==> config.mk <==
export PLATFORM = asap7
export DESIGN_NAME = rr_arbiter4_flat
export DESIGN_NICKNAME = d
export VERILOG_FILES = /design/src/rtl/arb_pkg.sv /design/src/rtl/rr_arbiter4_if.sv /design/src/rtl/rr_pick4.sv /design/src/rtl/rr_arbiter4.sv /design/src/flat_wrapper.sv
export SDC_FILE = /design/constraint.sdc
export NUM_CORES = 1
export LEC_CHECK = 0
export BUFFER_PORTS_ARGS = -buffer_cell BUFx4_ASAP7_75t_R
export CAP_MARGIN = 10
export CORE_UTILIZATION = 57
export CORNER = TC
export DETAILED_ROUTE_END_ITERATION = 8
export GPL_ROUTABILITY_DRIVEN = 0
export PLACE_DENSITY = 0.91
export SYNTH_ARGS = -nofsm -noshare
export SYNTH_HDL_FRONTEND = slang
export SYNTH_SLANG_ARGS = --single-unit
export TNS_END_PERCENT = 30
==> constraint.sdc <==
# times in ps, capacitances in fF
create_clock -name clk -period 270 [get_ports clk]
set_input_delay 40.5 -clock clk [delete_from_list [all_inputs] [get_ports clk]]
set_output_delay 40.5 -clock clk [all_outputs]
set_load 0.5 [all_outputs]
==> src/rtl/arb_pkg.sv <==
// Shared types and constants for the 4-way round-robin arbiter.
// Holds FSM encoding, requester count, index width and a 4:2 encoder.
package arb_pkg;

  localparam int NREQ = 4;
  localparam int IDXW = 2;

  typedef enum logic {
    IDLE  = 1'b0,
    GRANT = 1'b1
  } state_t;

  function automatic logic [IDXW-1:0] enc4(
    input logic [NREQ-1:0] oh
  );
    logic [IDXW-1:0] r;
    r = '0;
    unique case (1'b1)
      oh[0]:   r = 2'd0;
      oh[1]:   r = 2'd1;
      oh[2]:   r = 2'd2;
      oh[3]:   r = 2'd3;
      default: r = 2'd0;
    endcase
    return r;
  endfunction

endpackage

==> src/rtl/rr_arbiter4_if.sv <==
// Request/grant bundle between requesters and the arbiter.
// master: requester side (req, done out); slave: arbiter side (grant out).
interface rr_arbiter4_if;
  import arb_pkg::*;

  logic [NREQ-1:0] req;
  logic            done;
  logic [NREQ-1:0] gnt;
  logic [IDXW-1:0] gnt_idx;
  logic            gnt_vld;
  logic            timeout;

  modport master (
    output req, done,
    input  gnt, gnt_idx, gnt_vld, timeout
  );

  modport slave (
    input  req, done,
    output gnt, gnt_idx, gnt_vld, timeout
  );

endinterface

==> src/rtl/rr_pick4.sv <==
// Rotate-priority select: first set req bit at or above ptr, wrapping.
// Ports: req, ptr in; win (one-hot or 0), idx (binary of win) out.
module rr_pick4
  import arb_pkg::*;
(
  input  logic [NREQ-1:0] req,
  input  logic [IDXW-1:0] ptr,
  output logic [NREQ-1:0] win,
  output logic [IDXW-1:0] idx
);

  logic [2*NREQ-1:0] dbl;
  logic [2*NREQ-1:0] sh;
  logic [NREQ-1:0]   rot;
  logic [NREQ-1:0]   pri;

  always_comb begin
    dbl = {req, req};
    // rot[k] = req[(ptr+k) mod 4]
    rot = dbl[ptr +: NREQ];
    // isolate lowest set bit of the rotated vector
    pri = rot & (~rot + 4'd1);
    // rotate back: win[j] = pri[(j-ptr) mod 4]
    sh  = {pri, pri} << ptr;
    win = sh[2*NREQ-1 -: NREQ];
    idx = enc4(win);
  end

endmodule

==> src/rtl/rr_arbiter4.sv <==
// 4-way round-robin arbiter with done release and hold-time limit.
// Ports: clk, rst_n (async low), bus (slave: req/done in, gnt/idx/vld/timeout out).
module rr_arbiter4
  import arb_pkg::*;
#(
  parameter int HOLD_MAX = 8
) (
  input  logic         clk,
  input  logic         rst_n,
  rr_arbiter4_if.slave bus
);

  state_t          state;
  logic [IDXW-1:0] ptr;
  logic [7:0]      hold;
  logic [NREQ-1:0] win;
  logic [IDXW-1:0] widx;
  logic            held;
  logic            at_max;
  logic            rel;

  rr_pick4 u_pick (
    .req (bus.req),
    .ptr (ptr),
    .win (win),
    .idx (widx)
  );

  always_comb begin
    held   = bus.req[bus.gnt_idx];
    at_max = (hold == 8'(HOLD_MAX));
    rel    = bus.done | ~held | at_max;
  end

  always_ff @(posedge clk or negedge rst_n) begin
    if (!rst_n) begin
      state       <= IDLE;
      ptr         <= '0;
      hold        <= '0;
      bus.gnt     <= '0;
      bus.gnt_idx <= '0;
      bus.gnt_vld <= 1'b0;
      bus.timeout <= 1'b0;
    end else begin
      unique case (state)
        IDLE: begin
          bus.timeout <= 1'b0;
          if (|bus.req) begin
            state       <= GRANT;
            bus.gnt     <= win;
            bus.gnt_idx <= widx;
            bus.gnt_vld <= 1'b1;
            ptr         <= widx + 2'd1;
            hold        <= 8'd1;
          end
        end
        GRANT: begin
          if (rel) begin
            state       <= IDLE;
            bus.gnt     <= '0;
            bus.gnt_idx <= '0;
            bus.gnt_vld <= 1'b0;
            hold        <= '0;
            // only a pure counter expiry reports timeout
            bus.timeout <= at_max & ~bus.done & held;
          end else begin
            // rel covers at_max, so this never passes HOLD_MAX
            hold        <= hold + 8'd1;
            bus.timeout <= 1'b0;
          end
        end
        default: state <= IDLE;
      endcase
    end
  end

endmodule
==> src/flat_wrapper.sv <==
// flat-port wrapper written by rule: the top's interface ports become plain ports
module rr_arbiter4_flat import arb_pkg::*;
#(
  parameter int HOLD_MAX = 8
)
  (clk, rst_n, bus_req, bus_done, bus_gnt, bus_gnt_idx, bus_gnt_vld, bus_timeout);
  rr_arbiter4_if bus_i ();
  input  logic clk;
  input  logic rst_n;
  input wire logic [$bits(bus_i.req)-1:0] bus_req;
  input wire logic [$bits(bus_i.done)-1:0] bus_done;
  output wire logic [$bits(bus_i.gnt)-1:0] bus_gnt;
  output wire logic [$bits(bus_i.gnt_idx)-1:0] bus_gnt_idx;
  output wire logic [$bits(bus_i.gnt_vld)-1:0] bus_gnt_vld;
  output wire logic [$bits(bus_i.timeout)-1:0] bus_timeout;
  assign bus_i.req = bus_req;
  assign bus_i.done = bus_done;
  assign bus_gnt = bus_i.gnt;
  assign bus_gnt_idx = bus_i.gnt_idx;
  assign bus_gnt_vld = bus_i.gnt_vld;
  assign bus_timeout = bus_i.timeout;
  rr_arbiter4 #(.HOLD_MAX(HOLD_MAX)) u_core (.clk(clk), .rst_n(rst_n), .bus(bus_i));
endmodule
==> summary.md, run 1 <==
| Metric | Value |
|---|---|
| Critical path peak fanout | 7 |
| Wirelength per Cell | 1.48 um |
| Max-cap violations | 0 |
| Clk root buf | BUFx2 |
| Sinks on Clock Net | 19 |
| Simple-Gate Fraction of Synth Area | 20.0% |
| DR iter-0 viols | 45 |
| Sequential cell area | 7.20 um2 |
| Row cnt | 19 |
| Buf/Inv on CP | 1 |
| Slowest cell on crit path | DFFASRHQNx1 |
| Most frequent cells in the layout | DFFASRHQNx1, TIEHIx1, INVx1, BUFx4 |
| CORE AREA | 27.1 um2 |
| Rel. slew slack | 77.3% |
| Post-synthesis cell type count | 34 |
| Die area | 53.8 um2 |
| Multi-input logic area | 7.65 um2 |
| Element type at the critical path end | flop |
| Peak VDD IR | 10.2 mV |
| Async set-reset flop share out of synthesis | 100% |
| Cell Chain, Critical Path | INVx1, NOR2x2, OR5x1, XOR2x1, AND2x4 |
| Fin nets | 155 |
| Number of I/O pins | 15 |
| Fmax | 4.00 GHz |
| Logic pwr share | 51.6% |
| Number of global-route vias before repair | 1,051 |
| Antenna Nets Post-Route | 0 |
| Sequential area share after synthesis | 44.4% |
| Hold WC Path Type | in -> async |
| Adder-Cell Fraction of Synth Area | 0% |
| Compound-gate portion of the synthesized area | 25.0% |
| Vias | 1,125 |
| Port-buffer cells | 14 |
| Die Width | 7.34 um |
| Antenna cells | 0 |
| Post_cts resized | 0 |
| CP peak stage delay | 76 ps |
| Largest family of logic cells by synthesized area | compound AO/OA/AOI/OAI gates |
| WHS | 6.62 ps |
| RSZ-0062 raised after global routing | false |
| Post-synthesis register bit count | 19 |
| DRC viols | 0 |
| Crit Path Category | reg -> reg |
| Final WL | 273 um |
| Worst Reg-to-Reg Cells | 5 |
| Grt ovf | 0 |
| First-pass GRT wire length | 447 um |
| Endpoints failing hold | 0 |
| Largest net degree at the start of global routing | 20 |
| Final Util | 73.2% |
| Htree depth | 1 |
| Synth Instances | 110 |
| Setup TNS | 0 ps |
| Initial Utilization | 59.8% |
| Status | finished, final reports clean |
| Top FF cell, synth | DFFASRHQNx1 |
| Synth warn | 1 |
| CTS tree | built |
| Worst EP arrival | 286 ps |
| Die Y-Extent | 7.34 um |
| Switching Share | 39.4% |
| # setup viols final | 0 |
| Register share of total power | 35.8% |
| NetSw | 0.000128 W |
| Fin crit share | 92.7% |
| Slew Limit Fails | 0 |
| Share of cells above drive strength 1 | 32.7% |
| Clock network power share | 12.6% |
| Worst skew pair latency | 47 ps |
| Area delta synth->final | 22.5% |
| CP top delay family | simple AND/OR/NAND/NOR gates |
| Post-synthesis xor/xnor area fraction | 2.16% |
| Worst EP required | 306 ps |
| Crit path depth | 5 |
| Critical Path Start Type | flop |
| Avg Cell Area, Syn | 0.148 um2 |
| Leak | 13.7 nW |
| CTS clock-pin slew for the worst setup and hold paths | 36 ps |
| Tot GR Track Use | 6.44% |
| Post-DP HPWL | 210 um |
| Int Pwr | 0.000197 W |
| CTS buffer count | 3 |
| FILL cells | 124 |
| Fin crit period | 250 ps |
| Clock buffer depth | 2 |
| Clock Skews | 4.73 ps |
| Vias per cell | 6.08 |
| Drt pass-1 iters | 2 |
| Slew @ Worst Pin | 72.6 ps |
| Pwr dens | 16,400 mW/mm2 |
| Mapped Area | 16.2 um2 |
[state kept, by name (all words and copies together), names as in the netlist]
register	flops
u_core.ptr	2
u_core.bus.gnt_idx	2
u_core.state	1
u_core.bus.timeout	1
u_core.bus.gnt	4
u_core.hold	8
u_core.bus.gnt_vld	1
[cell usage after synthesis, types with 2 or more instances]
cell         number  area [um2]
AND2x2            6       0.525
AND3x2            3       0.306
AO21x1            8       0.700
AO32x1            5       0.583
AOI211x1          2       0.350
AOI21x1           3       0.350
BUFx2             2       0.146
BUFx6f            2       0.292
DFFASRHQNx1      19        7.20
INVx1            14       0.612
NAND2x1           4       0.350
NOR2x1            3       0.262
OA21x2            4       0.408
OAI21x1           8       0.933
OAI22x1           2       0.292
OR3x1             4       0.350
OR3x2             2       0.204
OR5x1             2       0.233
XOR2x1            2       0.350
[per-layer routing]
layer	wire length, um	GRT usage (%)	vias up
M5	3	1.15	0
M7	0	0	-
M6	0	0	0
M4	26	1.61	7
M3	146	14.1	60
M2	96	14.4	621
M1	-	-	437
[repair_timing]
item / in CTS / in global routing
hold endpoints to repair: 19 / 0
setup buffers: 0 / 3
hold buffers: 1 / 0
endpoints found under the setup margin: 0 / 7
[power by group through the flow]
| stage | logic, W | clock network (W) | registers (W) |
|---|---|---|---|
| floorplan | 0.000125 | 0 | 0.000114 |
| finish | 0.000168 | 0.0000410 | 0.000117 |
| detailed placement | 0.000160 | 0 | 0.000119 |
| global placement | 0.000157 | 0 | 0.000118 |
| global route | 0.000177 | 0.0000438 | 0.000118 |
| CTS | 0.000160 | 0.0000416 | 0.000116 |
[path summary, 6_finish.rpt]
check,end,slack [ps],start
max reg2reg,u_core.hold[7],20,u_core.state
min reg2reg,u_core.bus.gnt[0],67,u_core.bus.gnt[0]
min in group clk,u_core.bus.gnt[0],29,bus_req[0]
max,u_core.hold[7],20,u_core.state
max in group asynchronous,u_core.bus.gnt[1],244,rst_n
min,u_core.hold[5],7,rst_n
[stage by stage]
stage | cell area [um2] | std cells | power [W] | setup WS (ps)
floorplan | 17.0 | 128 | 0.000239 | 17.0
global placement | 19.2 | 177 | 0.000275 | 6.00
detailed placement | 19.2 | 177 | 0.000279 | 1.48
CTS | 19.6 | 182 | 0.000318 | 4.41
global route | 19.9 | 185 | 0.000339 | 15.0
finish | 19.9 | 185 | 0.000326 | 19.8
[kinds of logic after synthesis]
kind of cell | Yosys count
flip-flops | 19
buffers and inverters | 21
XOR/XNOR | 2
other | 1
AO/OA/AOI/OAI | 35
AND/OR/NAND/NOR | 32
[final cells by class]
cell class | instances | share of cell area [%]
inverters | 15 | 3.45
well taps | 38 | 5.58
repair buffers | 21 | 10.5
multi-input cells | 69 | 38.5
clock inverters | 1 | 0.440
flip-flops and latches | 19 | 36.2
clock buffers | 3 | 1.10
tie cells | 19 | 4.18
Note: power is estimated with default switching activity, not from simulation.
==> run 2: changes to the inputs <==
--- a/config.mk
+++ b/config.mk
@@ -11,7 +11,9 @@
 export CORNER = TC
 export DETAILED_ROUTE_END_ITERATION = 8
 export GPL_ROUTABILITY_DRIVEN = 0
+export HOLD_SLACK_MARGIN = 15.0
 export PLACE_DENSITY = 0.91
+export SETUP_SLACK_MARGIN = 30.0
 export SYNTH_ARGS = -nofsm -noshare
 export SYNTH_HDL_FRONTEND = slang
 export SYNTH_SLANG_ARGS = --single-unit
==> summary.md, run 2 (synthesis results as in run 1) <==
| Metric | Value |
|---|---|
| Clock buffer depth | 2 |
| Post-DP HPWL | 227 um |
| Row cnt | 19 |
| Pwr dens | 17,100 mW/mm2 |
| Die Y-Extent | 7.34 um |
| RSZ-0062 raised after global routing | true |
| Slew @ Worst Pin | 81.5 ps |
| Number of global-route vias before repair | 1,180 |
| # setup viols final | 0 |
| Element type at the critical path end | flop |
| CP top delay family | flip-flops |
| Fin nets | 168 |
| Buf/Inv on CP | 1 |
| Cell Count, Final, Fillers Out | 198 |
| Final Cell Area | 21.3 um2 |
| Dpl cell area | 19.4 um2 |
| Peak VDD IR | 8.54 mV |
| CORE AREA | 27.1 um2 |
| Clock network power share | 14.9% |
| Crit Path Category | reg -> reg |
| Leak | 15.9 nW |
| NetSw | 0.000138 W |
| Critical Path Start Type | flop |
| Fin crit share | 92.8% |
| Int Pwr | 0.000224 W |
| R2r endpoint | u_core.hold[6] |
| Most frequent cells in the layout | DFFASRHQNx1, TIEHIx1, BUFx3 |
| Hold WC Path Type | in -> reg |
| Rel. slew slack | 74.5% |
| Vias | 1,251 |
| Clk root buf | BUFx2 |
| FF-to-FF Start | u_core.state |
| Clock Skews | 4.44 ps |
| M3 wire len | 178 um |
| Critical path peak fanout | 6 |
| Drt pass-1 iters | 2 |
| Wirelength per Cell | 1.69 um |
| FILL cells | 129 |
| CTS clock-pin slew for the worst setup and hold paths | 33 ps |
| Endpoints failing hold | 0 |
| Status | finished, final reports clean |
| CTS tree | built |
| Final WL | 335 um |
| Logic pwr share | 52.9% |
| Worst Reg-to-Reg Cells | 5 |
| Slowest cell on crit path | DFFASRHQNx1 |
| Max-cap violations | 0 |
| Share of cells above drive strength 1 | 39.4% |
| CP peak stage delay | 80 ps |
| Worst skew pair latency | 47 ps |
| Sinks on Clock Net | 19 |
| First-pass GRT wire length | 514 um |
| Hold Path Stages | 2 |
| DR iter-0 viols | 46 |
| Die Width | 7.34 um |
| Cell Chain, Critical Path | OR3x1, OA22x2, OAI21x1, BUFx3, AND3x2 |
| Fin crit period | 251 ps |
| Grt ovf | 0 |
| Slew Limit Fails | 0 |
| Register share of total power | 32.2% |
| Number of flip-flops in the largest register | 8 |
| Area delta synth->final | 31.1% |
| Hold Crit Start | bus_req[0] |
| Setup TNS | 0 ps |
| Worst EP required | 302 ps |
| Antenna cells | 0 |
| CTS buffer count | 3 |
| Vias per cell | 6.32 |
| FF-to-FF setup slack | 19 ps |
| Tot GR Track Use | 7.81% |
| Wl on M2 | 109 um |
| Largest net degree at the start of global routing | 20 |
| Number of I/O pins | 15 |
| Top flop regs | u_core.hold: 8 flops, u_core.bus.gnt: 4 flops |
| Switching Share | 38.1% |
| Worst EP arrival | 283 ps |
| Initial Utilization | 59.8% |
| Routed M4 length | 37 um |
| Port-buffer cells | 14 |
| Largest Register | u_core.hold |
| Fmax | 3.99 GHz |
| Antenna Nets Post-Route | 0 |
| WHS Endpoint | u_core.bus.gnt[0] |
| DRC viols | 0 |
| Die area | 53.8 um2 |
| Inst Count DP | 178 |
| Htree depth | 1 |
run 2: changes by cell type in the layout (fill, tap and decap cells not counted):
cell,delta
BUFx2,+1
BUFx6f,-1
BUFx3,+13
BUFx10,+1
AND5x1,-1
AND5x2,+1
INVx1,-1
run 2: cell type report:
type | instances | area (um2) | share of cell area (%)
clock buffer | 4 | 0.423 | 1.99
inverter | 15 | 0.729 | 3.43
multi-input combinational | 69 | 7.83 | 36.8
sequential | 19 | 7.20 | 33.9
tap | 38 | 1.11 | 5.21
tie | 19 | 0.831 | 3.91
timing repair buffer | 34 | 3.15 | 14.8
run 2: worst max path at each step:
stage,endpoint,startpoint,cells past startpoint,slack [ps]
2_1_floorplan,u_core.bus.gnt_idx[1],u_core.state,5,26
3_3_place_gp,u_core.hold[6],u_core.state,4,4
3_5_place_dp,u_core.bus.gnt[0],u_core.state,4,-4
4_1_cts,u_core.bus.gnt_idx[1],u_core.state,8,28
5_1_grt,u_core.hold[6],u_core.state,8,14
6_report,u_core.hold[6],u_core.state,5,19
run 2: worst reg2reg max path, stage by stage, from the launching register on:
cell	delay, ps
DFFASRHQNx1	80
OR3x1	40
OA22x2	35
OAI21x1	22
BUFx3	29
AND3x2	31
run 2: timing repair:
item,CTS,global route
endpoints found under the setup margin,14,14
hold buffers,2,0
setup buffers,8,6
cloned,0,0
pin swaps,4,5
endpoints found under the hold margin,19,0
resized for setup,1,1
run 2: metrics by stage:
step	utilization, %	total power, W	setup WS, ps	hold slack, ps
CTS	76.4	0.000346	27.9	30.4
global placement	71.6	0.000274	3.70	50.3
global route	78.4	0.000374	13.8	28.4
detailed placement	71.6	0.000279	-3.87	50.4
finish	78.4	0.000363	19.4	32.2
floorplan	-	0.000240	26.1	19.3
run 2: metal layers:
metal / global-route usage, % / part of all wire, %
M6: 0 / 0
M4: 1.85 / 11
M7: 0 / 0
M3: 16.6 / 53
M5: 3.05 / 3.0
M2: 16.6 / 33
run 2: power by group through the flow:
stage / sequential, W / clock, W / combinational (W)
after global placement: 0.000120 / 0 / 0.000153
after floorplan: 0.000115 / 0 / 0.000125
after global routing: 0.000118 / 0.0000568 / 0.000199
after detailed placement: 0.000122 / 0 / 0.000157
final: 0.000117 / 0.0000539 / 0.000192
after CTS: 0.000116 / 0.0000544 / 0.000175
==> run 3: changes to the inputs <==
--- a/config.mk
+++ b/config.mk
@@ -13,6 +13,7 @@
 export GPL_ROUTABILITY_DRIVEN = 0
 export HOLD_SLACK_MARGIN = 15.0
 export PLACE_DENSITY = 0.91
+export RECOVER_POWER = 100
 export SETUP_SLACK_MARGIN = 30.0
 export SYNTH_ARGS = -nofsm -noshare
 export SYNTH_HDL_FRONTEND = slang
==> summary.md, run 3 (synthesis results as in run 1) <==
| Metric | Value |
|---|---|
| RSZ-0062 raised after global routing | true |
| Largest net degree at the start of global routing | 20 |
| Tot GR Track Use | 7.81% |
| Vias per cell | 6.28 |
| Pwr dens | 17,100 mW/mm2 |
| Clk root buf | BUFx2 |
| Row cnt | 19 |
| Fin crit share | 94.8% |
| Wl on M2 | 109 um |
| Clock buffer depth | 2 |
| FF-to-FF setup slack | 14 ps |
| Slew Limit Fails | 0 |
| Die Width | 7.34 um |
| NetSw | 0.000138 W |
| Largest Register | u_core.hold |
| Htree depth | 1 |
| Critical path launch point | u_core.state |
| Element type at the critical path end | flop |
| Critical Path Start Type | flop |
| Grt ovf | 0 |
| CTS clock-pin slew for the worst setup and hold paths | 33 ps |
| Hold WC Path Type | in -> reg |
| Die Y-Extent | 7.34 um |
| FF-to-FF Start | u_core.state |
| Top sig layer | M5 |
| R2r endpoint | u_core.hold[6] |
| Slew @ Worst Pin | 82.1 ps |
| Top flop regs | u_core.hold: 8 flops, u_core.bus.gnt: 4 flops |
| Crit Path Category | reg -> reg |
| Cell Count, Final, Fillers Out | 198 |
| Worst Reg-to-Reg Cells | 5 |
| Share of cells above drive strength 1 | 38.8% |
| Post-DP HPWL | 227 um |
| Number of global-route vias before repair | 1,180 |
| Wirelength per Cell | 1.68 um |
| Clock network power share | 15.0% |
| Worst EP required | 302 ps |
| Worst EP arrival | 288 ps |
| Antenna cells | 0 |
| Endpoints failing hold | 0 |
| Fin crit period | 256 ps |
| Area delta synth->final | 29.8% |
| Leak | 15.7 nW |
| Int Pwr | 0.000223 W |
| CTS buffer count | 3 |
| M3 wire len | 174 um |
| Switching Share | 38.2% |
| DRC viols | 0 |
| First-pass GRT wire length | 514 um |
| Logic pwr share | 52.6% |
| Clock Skews | 4.36 ps |
| Inst Count DP | 178 |
| # setup viols final | 0 |
| Worst skew pair latency | 47 ps |
| Most frequent cells in the layout | DFFASRHQNx1, TIEHIx1, BUFx3 |
| FILL cells | 127 |
| DR iter-0 viols | 45 |
| Vias | 1,243 |
| Port-buffer cells | 14 |
| Sinks on Clock Net | 19 |
| Register share of total power | 32.4% |
| Fin nets | 168 |
| CORE AREA | 27.1 um2 |
| Antenna Nets Post-Route | 0 |
| Fmax | 3.91 GHz |
| Crit path capture | u_core.hold[6] |
| Die area | 53.8 um2 |
| Critical path peak fanout | 6 |
| Final WL | 333 um |
| Final Util | 77.6% |
| Number of flip-flops in the largest register | 8 |
| Rel. slew slack | 74.3% |
| Number of I/O pins | 15 |
| Peak VDD IR | 8.46 mV |
| Status | finished, final reports clean |
| Drt pass-1 iters | 2 |
| Initial Utilization | 59.8% |
| Max-cap violations | 0 |
| CTS tree | built |
| Routed M4 length | 38 um |
run 3: cell types whose count changed in the layout (fill, tap and decap cells not counted):
cell,delta
BUFx2,+2
BUFx3,-2
AND5x1,+1
AND5x2,-1
run 3: power by group through the flow:
stage / Sequential (W) / Combinational, W / Clock (W)
floorplan: 0.000115 / 0.000125 / 0
global placement: 0.000120 / 0.000153 / 0
detailed placement: 0.000122 / 0.000157 / 0
CTS: 0.000116 / 0.000175 / 0.0000544
global route: 0.000118 / 0.000197 / 0.0000568
finish: 0.000117 / 0.000190 / 0.0000541
run 3: final cells by class:
cell class / instances / area [um2] / area share [%]
Timing Repair Buffer: 34 / 3.12 / 14.8
Multi-Input combinational cell: 69 / 7.65 / 36.3
Tie cell: 19 / 0.831 / 3.94
Sequential cell: 19 / 7.20 / 34.2
Clock buffer: 4 / 0.423 / 2.01
Inverter: 15 / 0.729 / 3.46
Tap cell: 38 / 1.11 / 5.26
run 3: what timing repair did:
action | in CTS | in global routing
resized for setup | 1 | 1
hold endpoints to repair | 19 | 0
pin swaps | 4 | 5
setup buffers | 8 | 6
hold buffers | 2 | 0
endpoints found under the setup margin | 14 | 14
run 3: how the worst min path moves through the flow:
stage	start	to	slack, ps	depth (start not counted)
after detailed placement	rst_n	u_core.hold[1]	50	1
after global placement	rst_n	u_core.bus.gnt_vld	50	1
after floorplan	rst_n	u_core.bus.gnt[0]	19	0
final	bus_req[0]	u_core.bus.gnt[0]	31	2
after global routing	bus_req[0]	u_core.bus.gnt[0]	28	2
after CTS	bus_req[0]	u_core.bus.gnt[0]	30	2
run 3: stage by stage:
| stage | hold slack, ps | setup TNS, ps | instance area (um2) | setup WS [ps] | total power, W |
|---|---|---|---|---|---|
| after global routing | 28.4 | 0 | 21.1 | 7.11 | 0.000372 |
| final | 31.4 | 0 | 21.1 | 14.1 | 0.000361 |
| after detailed placement | 50.4 | -5.24 | 19.4 | -3.87 | 0.000279 |
| after floorplan | 19.3 | 0 | 17.2 | 26.1 | 0.000240 |
| after CTS | 30.4 | 0 | 20.7 | 27.9 | 0.000346 |
| after global placement | 50.3 | 0 | 19.4 | 3.70 | 0.000274 |
run 3: worst max-delay path, cell delays in order (launching register included):
cell and delay (ps):
DFFASRHQNx1 80, OR3x1 39, OA22x2 35, OAI21x1 21, BUFx2 33, AND3x2 31
run 3: routing by layer:
| layer | vias up | track usage, % |
|---|---|---|
| M3 | 107 | 16.6 |
| M5 | 0 | 3.05 |
| M6 | 0 | 0 |
| M4 | 15 | 1.85 |
| M1 | 463 | - |
| M7 | - | 0 |
| M2 | 658 | 16.6 |
